$ cat src/rtl/reg_arb_pkg.sv
// Shared types and helpers for the register-file arbiter.
// rr_pick is the round-robin search used by rr_arbiter.
package reg_arb_pkg;

  localparam int DataWidth      = 32;
  localparam int StrbWidth      = 4;
  localparam int ReqOffsetWidth = 6;
  localparam int MaxPorts       = 8;

  typedef struct packed {
    logic                      write;
    logic                      lock;
    logic [ReqOffsetWidth-1:0] offset;
    logic [DataWidth-1:0]      wdata;
    logic [StrbWidth-1:0]      strb;
  } req_t;

  typedef struct packed {
    logic       found;
    logic [2:0] idx;
  } pick_t;

  // Walk from farthest to nearest so the port right after ptr wins last.
  function automatic pick_t rr_pick(input logic [MaxPorts-1:0] valid,
                                    input logic [2:0]          ptr,
                                    input int                  num_ports);
    pick_t      res;
    logic [2:0] p;
    res = '0;
    for (int i = MaxPorts; i >= 1; i--) begin
      if (i <= num_ports) begin
        p = 3'((int'(ptr) + i) % num_ports);
        if (valid[p]) begin
          res.found = 1'b1;
          res.idx   = p;
        end
      end
    end
    return res;
  endfunction

endpackage

$ cat src/rtl/reg_file_arbiter_rr.sv
// Round-robin grant with a pointer register and a single-owner lock.
// The lock only binds while its owner keeps requesting.
module rr_arbiter
  import reg_arb_pkg::*;
#(
  parameter int NumPorts = 2,
  parameter int IdxWidth = $clog2(NumPorts)
) (
  input  logic                clk,
  input  logic                reset_n,
  input  logic [NumPorts-1:0] valid,
  input  logic [NumPorts-1:0] lock,
  output logic [NumPorts-1:0] grant,
  output logic [IdxWidth-1:0] grant_idx,
  output logic                grant_found
);

  logic [IdxWidth-1:0] ptr_q;
  logic [IdxWidth-1:0] owner_q;
  logic                lock_q;
  logic                owner_holds;
  pick_t               pick;

  assign owner_holds = lock_q & valid[owner_q];

  always_comb begin
    pick        = rr_pick(MaxPorts'(valid), 3'(ptr_q), NumPorts);
    grant_found = 1'b0;
    grant_idx   = '0;
    grant       = '0;
    if (reset_n) begin
      if (owner_holds) begin
        grant_found = 1'b1;
        grant_idx   = owner_q;
      end else if (pick.found) begin
        grant_found = 1'b1;
        grant_idx   = IdxWidth'(pick.idx);
      end
    end
    if (grant_found) grant[grant_idx] = 1'b1;
  end

  // Any cycle without an accept means the owner let go, so the lock drops.
  always_ff @(posedge clk or negedge reset_n) begin
    if (!reset_n) begin
      ptr_q   <= '0;
      owner_q <= '0;
      lock_q  <= 1'b0;
    end else if (grant_found) begin
      ptr_q   <= grant_idx;
      owner_q <= grant_idx;
      lock_q  <= lock[grant_idx];
    end else begin
      lock_q  <= 1'b0;
    end
  end

endmodule

$ cat src/rtl/reg_file_arbiter.sv
// Shares one single-port register file between NumPorts requesters, one
// access per cycle, with a registered response to the granted port.
module reg_file_arbiter
  import reg_arb_pkg::*;
#(
  parameter int NumPorts = 2,
  parameter int NumWords = 64,
  localparam int OffsetWidth = $clog2(NumWords)
) (
  input  logic                                  clk,
  input  logic                                  reset_n,
  input  logic [NumPorts-1:0]                   req_valid,
  output logic [NumPorts-1:0]                   req_ready,
  input  logic [NumPorts-1:0]                   req_write,
  input  logic [NumPorts-1:0]                   req_lock,
  input  logic [NumPorts-1:0][OffsetWidth-1:0]  req_offset,
  input  logic [NumPorts-1:0][DataWidth-1:0]    req_wdata,
  input  logic [NumPorts-1:0][StrbWidth-1:0]    req_strb,
  output logic [NumPorts-1:0]                   rsp_valid,
  output logic [DataWidth-1:0]                  rsp_rdata,
  output logic [OffsetWidth-1:0]                rf_offset,
  output logic [DataWidth-1:0]                  rf_wd,
  output logic [StrbWidth-1:0]                  rf_we,
  input  logic [DataWidth-1:0]                  rf_rd
);

  localparam int IdxWidth = $clog2(NumPorts);

  logic [IdxWidth-1:0]    grant_idx;
  logic                   grant_found;
  logic [OffsetWidth-1:0] offset_q;
  logic [DataWidth-1:0]   wd_q;

  rr_arbiter #(
    .NumPorts (NumPorts),
    .IdxWidth (IdxWidth)
  ) u_arb (
    .clk         (clk),
    .reset_n     (reset_n),
    .valid       (req_valid),
    .lock        (req_lock),
    .grant       (req_ready),
    .grant_idx   (grant_idx),
    .grant_found (grant_found)
  );

  // Idle cycles keep presenting the last offset and data to the file.
  always_comb begin
    rf_offset = offset_q;
    rf_wd     = wd_q;
    rf_we     = '0;
    if (grant_found) begin
      rf_offset = req_offset[grant_idx];
      rf_wd     = req_wdata[grant_idx];
      if (req_write[grant_idx]) rf_we = req_strb[grant_idx];
    end
  end

  always_ff @(posedge clk or negedge reset_n) begin
    if (!reset_n) begin
      offset_q  <= '0;
      wd_q      <= '0;
      rsp_valid <= '0;
      rsp_rdata <= '0;
    end else begin
      rsp_valid <= req_ready;
      if (grant_found) begin
        offset_q  <= rf_offset;
        wd_q      <= rf_wd;
        rsp_rdata <= req_write[grant_idx] ? '0 : rf_rd;
      end
    end
  end

endmodule

$ cat config.mk
export PLATFORM = asap7
export DESIGN_NAME = reg_file_arbiter
export DESIGN_NICKNAME = d
export VERILOG_FILES = /design/src/rtl/reg_arb_pkg.sv /design/src/rtl/reg_file_arbiter_rr.sv /design/src/rtl/reg_file_arbiter.sv
export SDC_FILE = /design/constraint.sdc
export NUM_CORES = 1
export LEC_CHECK = 0
export BUFFER_PORTS_ARGS = -buffer_cell BUFx2_ASAP7_75t_R
export CAP_MARGIN = 20
export CORE_MARGIN = 1.5
export CORE_UTILIZATION = 40
export CORNER = BC
export CTS_CLUSTER_DIAMETER = 20
export CTS_CLUSTER_SIZE = 30
export DETAILED_ROUTE_END_ITERATION = 12
export MAX_ROUTING_LAYER = M5
export PLACE_DENSITY = 0.7
export SYNTH_ARGS = -nofsm -noshare
export SYNTH_HDL_FRONTEND = slang
export SYNTH_SLANG_ARGS = --single-unit
$ cat constraint.sdc
# times in ps, capacitances in fF
create_clock -name clk -period 315 [get_ports clk]
set_input_delay 94.5 -clock clk [delete_from_list [all_inputs] [get_ports clk]]
set_output_delay 94.5 -clock clk [all_outputs]
set_load 0.5 [all_outputs]
**Yosys cells after proc, flatten, opt, wreduce, memory -nomap -nowiden**

Index checks and enable logic that the tools add are counted.

- Magnitude comparators: 5
- Bitwise operators: 3
- Multiplexer cells: 33
- Reductions and logical operators: 1
- $add $sub $neg: 2

Operator list:

| cell | count |
|---|---|
| $mux W32 | 4 |
| $mux W4 | 6 |
| $mux W6 | 3 |
| $mux W1 | 16 |
| $lt A3 B4 Y1 const B | 2 |
| $bmux W1 S2 | 2 |
| $lt A1 B2 Y1 const B | 2 |
| $add A1 B1 Y1 const B | 2 |
| $and A1 B1 Y1 const A | 2 |
| $mux W2 | 1 |
| $and A1 B1 Y1 | 1 |
| $demux W1 S1 | 1 |
| $ge A1 B1 Y1 const B | 1 |
| $logic_and A1 B1 Y1 | 1 |

- Output and inout port bits: 78
- Input bits: 124
- Register bits after elaboration: 74
- Logic and storage cells: 50

**Longest topological paths before layout**

- Depth in word-level cells: 14
- Mapped depth: 7

**Hierarchy**

A second synthesis with hierarchy kept.

- Cell total of the unflattened synthesis: 427
- Area total of the unflattened synthesis: 61.338 µm²

Modules (own cells, without submodules):

| module | cells an instance | instances | seq. area each (µm²) | area an instance (µm²) |
|---|---|---|---|---|
| reg_file_arbiter | 410 | 1 | 27.294 | 59.239 |
| rr_arbiter | 17 | 1 | 0.758 | 2.100 |

**Worst setup path before layout**

Ideal clock, no wire load.

- Kind: in2out
- From: in req_valid[1]
- To: out rf_we[1]
- Cell stages on the path: 7
- Arrival time: 202.7 ps
- Buffers on the path: 2
- Path slack: 17.8 ps
- Cell sequence: NAND2x1 AO21x1 BUFx6f INVx2 BUFx3 AND3x1 OA21x2

- Cells in the longest elaborated chain, start to end: 11

Ends and longest elaborated chain:

| item | RTL line | RTL |
|---|---|---|
| start, declared | reg_file_arbiter.sv:12 | `input logic [NumPorts-1:0] req_valid,` |
| $bmux W1 S2 | reg_arb_pkg.sv:33 | `if (valid[p]) begin` |
| $mux W1 (not written as such) | reg_arb_pkg.sv:33 |  |
| $mux W4 (2 in a row) | reg_arb_pkg.sv:33 |  |
| $mux W1 | reg_file_arbiter_rr.sv:35 | `end else if (pick.found) begin` |
| $mux W1 | reg_file_arbiter_rr.sv:32 | `if (owner_holds) begin` |
| $mux W1 | reg_file_arbiter_rr.sv:31 | `if (reset_n) begin` |
| $mux W4 (not written as such) or $mux W1 (tied branches) (2 in a row) | reg_file_arbiter.sv:55 | `if (req_write[grant_idx]) rf_we = req_strb[grant_idx];` |
| $mux W4 | reg_file_arbiter.sv:55 |  |
| $mux W4 (*) | reg_file_arbiter.sv:52 | `if (grant_found) begin` |
| end, declared | reg_file_arbiter.sv:23 | `output logic [StrbWidth-1:0] rf_we,` |

Every way passes the cells marked *; elsewhere a longest branch is shown, timed or not. The select of a mux whose other input is x is not followed.

**Final worst setup path**

- From: in reset_n
- To: out rf_wd[8]

- Cells in the longest elaborated chain, start to end: 4

Ends and longest elaborated chain:

| item | RTL line | RTL |
|---|---|---|
| start, declared | reg_file_arbiter.sv:11 | `input logic reset_n,` |
| $mux W1 | reg_file_arbiter_rr.sv:31 |  |
| $mux W32 (not written as such) (2 in a row) | reg_file_arbiter.sv:54 | `rf_wd = req_wdata[grant_idx];` |
| $mux W32 (*) | reg_file_arbiter.sv:52 |  |
| end, declared | reg_file_arbiter.sv:22 | `output logic [DataWidth-1:0] rf_wd,` |

Marked as above.

==> key figures <==
Floorplan
  • Die Y: 15.0 µm
  • Full die area: 225 µm²
  • Boundary Pins: 202
  • FP Rows: 43
  • Die X: 15.0 µm
  • Initial Util: 41.5%
  • Core Box Area: 139 µm²

STA
  • Max_slew headroom: 68.3%
  • Fin. Hold Viols: 0
  • Endpoints failing setup: 41
  • Fin crit period: 325 ps
  • Final clock period utilization by the worst path: 103%
  • RSZ-0062 raised after global routing: true
  • Fin worst setup slack: -10.5 ps
  • Worst Clk Skew: 2.96 ps
  • Worst-Margin Slew: 101 ps
  • Final TNS setup: -180 ps
  • Pins Over Slew Limit: 0
  • Max Freq: 3070 MHz

Detailed routing
  • Wire per inst: 2.18 µm
  • M2 Wirelength: 580 µm
  • # DRC: 0
  • Routed wl M3: 626 µm
  • 1st-iter DRT viols: 299
  • Drt first pass iters: 4
  • DRT antenna net count: 0
  • Final wirelength: 1570 µm
  • Vias: 4973
  • Avg Vias per Cell: 6.89
  • M4 wire length: 247 µm

Placement
  • GP Congestion: 0.637
  • Buffers on Ports: 201
  • Hpwl dp: 1230 µm
  • Post-Place Setup Slack: -4.61 ps

CTS
  • Clock buffer depth: 2
  • Num Clock Sinks: 74
  • CTS tree: built
  • Root Buffer: BUFx4
  • Inserted Clock Buffers: 9
  • Worst skew pair latency: 47 ps
  • H-Tree Level Count: 3
  • Clock-pin transition on the worst setup and hold timing paths: 19 ps

Layout
  • N_diodes: 0
  • Share of cells above drive strength 1: 40.4%
  • Area grow syn2layout: 39.3%
  • Nets: 755

Global routing
  • Number of global-route vias before repair: 4669
  • Largest net degree at the start of global routing: 51
  • First-pass GRT wire length: 2400 µm
  • Remaining Overflow, GRT: 0
  • Total track usage: 10.8%

Power
  • VDD IR max: 3980 µV
  • Leak pwr: 33.9 nW
  • PD cells: 12000 mW/mm²

Setup path
  • CP Class: in -> out
  • R2R depth: 6
  • CP arrival: 231 ps
  • CP startpoint kind: input pin
  • Crit path capture: rf_wd[8]
  • RR Startpoint: u_arb.owner_q
  • Worst reg2reg path endpoint: rsp_rdata[12]
  • Worst Setup SP: reset_n
  • Crit-path max FO: 23
  • FF-to-FF setup slack: 116 ps
  • Critical Path RT: 221 ps
  • CP endpoint kind: output pin

Yosys
  • Seq/Total Area, Yosys: 48.7%
  • YS warnings: 1
  • Average size of a mapped cell: 0.165 µm²
  • Synth Register Bits: 74
  • Yosys top cell by area: DFFASRHQNx1
  • Netlist cell types: 22
  • Main area contributors after synthesis: DFFASRHQNx1, AO221x1, OAI22x1, NOR2x1, NAND2x1
  • Cells after synthesis: 349
  • Post-Syn Area: 57.5 µm²
  • Yosys top cell area share: 48.7%
  • Ys flop type: DFFASRHQNx1
  • Async SR Flop Fraction: 100%

Outcome
  • Failing checks: setup timing
  • Outcome: finished, violations left

Job
  • Max-Cap Viols: 0

Worst hold path
  • Hold path start: rsp_rdata[19]
  • Number of cells on the worst hold path: 1
  • Hold Path Class: reg -> reg
## repair_timing
| action | in CTS | in global routing |
|---|---|---|
| gates resized for setup | 16 | 15 |
| hold buffers | 0 | 0 |
| cloned | 0 | 1 |
| endpoints found under the setup margin | 43 | 43 |
| setup buffers | 2 | 1 |
| pin swaps | 2 | 1 |
## cells in the final DEF, fill, tap and decap left out, drive strengths merged
master	instances
AND2	2
AND3	10
AND4	1
AO21	2
AO221	76
BUF	244
DFFASRHQN	74
INV	41
NAND2	33
NOR2	38
NOR3	1
OA21	5
OAI21	1
OAI22	32
OR4	1
TIEHI	74
XOR2	1
## metal layers
metal / global-route usage [%] / vias to the layer above / share of wire [%]
M1: - / 1781 / -
M2: 19.1 / 2627 / 37
M3: 13.1 / 471 / 40
M4: 4.80 / 94 / 16
M5: 4.67 / 0 / 7.5
M6: - / 0 / 0
M7: - / - / 0
## through the flow
| stage | hold WS [ps] | cells | cell area, µm² | utilization (%) | power [mW] |
|---|---|---|---|---|---|
| after global routing | 39.5 | 722 | 80.1 | 57.8 | 1.00 |
| final | 38.5 | 722 | 80.1 | 57.8 | 0.965 |
| after detailed placement | 38.5 | 702 | 77.1 | 55.7 | 0.691 |
| after floorplan | 37.3 | 422 | 60.7 | - | 0.565 |
| after global placement | 38.2 | 702 | 77.1 | 55.7 | 0.689 |
| after CTS | 38.6 | 720 | 79.7 | 57.5 | 0.965 |
## state kept, by name (all words and copies together) (netlist names)
name	flops
u_arb.owner_q	1
u_arb.lock_q	1
rsp_valid	2
rsp_rdata	32
wd_q	32
offset_q	6
## power breakdown
group          internal (mW)  total [mW]  switching (mW)  leakage (nW)
combinational          0.173       0.319           0.146          24.0
sequential             0.346       0.378          0.0321          8.40
clock                  0.134       0.268           0.134          1.57
total                  0.653       0.965           0.312          33.9
## worst max-delay path: stages
cell and delay [ps]:
BUFx2 13, BUFx3 13, OA21x2 21, BUFx10 22, NOR2x1 16, AO221x1 25
BUFx3 13
## final cells by class
| type | instances | area [µm²] |
|---|---|---|
| fillers | 716 | 58.4 |
| clock buffers | 12 | 1.56 |
| inverters | 37 | 1.63 |
| multi-input cells | 203 | 24.4 |
| well taps | 86 | 2.51 |
| tie cells | 74 | 3.24 |
| repair buffers | 232 | 18.4 |
| clock inverters | 4 | 0.365 |
| flip-flops and latches | 74 | 28.1 |
## kinds of logic (layout without fill, tap and decap cells)
family	Yosys count	count (layout)	share of synthesized area (%)
flip-flops	74	74	48.7
buffers and inverters	71	285	8.77
XOR/XNOR	1	1	0.304
AND/OR/NAND/NOR	86	86	13.4
AO/OA/AOI/OAI	116	116	28.8
other	1	74	0.0760
## synth_stat cells (all sizes together) (2+ instances only)
master,n
AND3,10
NOR2,38
INV,37
OA21,5
DFFASRHQN,74
NAND2,33
AND2,2
OAI22,32
AO221,76
BUF,34
AO21,2
## worst min path at each step
| stage | endpoint | slack, ps |
|---|---|---|
| 3_3_place_gp | rsp_rdata[17] | 38 |
| 3_5_place_dp | rsp_rdata[21] | 38 |
| 4_1_cts | rsp_rdata[26] | 39 |
| 5_1_grt | rsp_rdata[20] | 40 |
| 6_report | rsp_rdata[19] | 38 |
| 2_1_floorplan | rsp_rdata[0] | 37 |
Note: power is estimated with default switching activity, not from simulation.
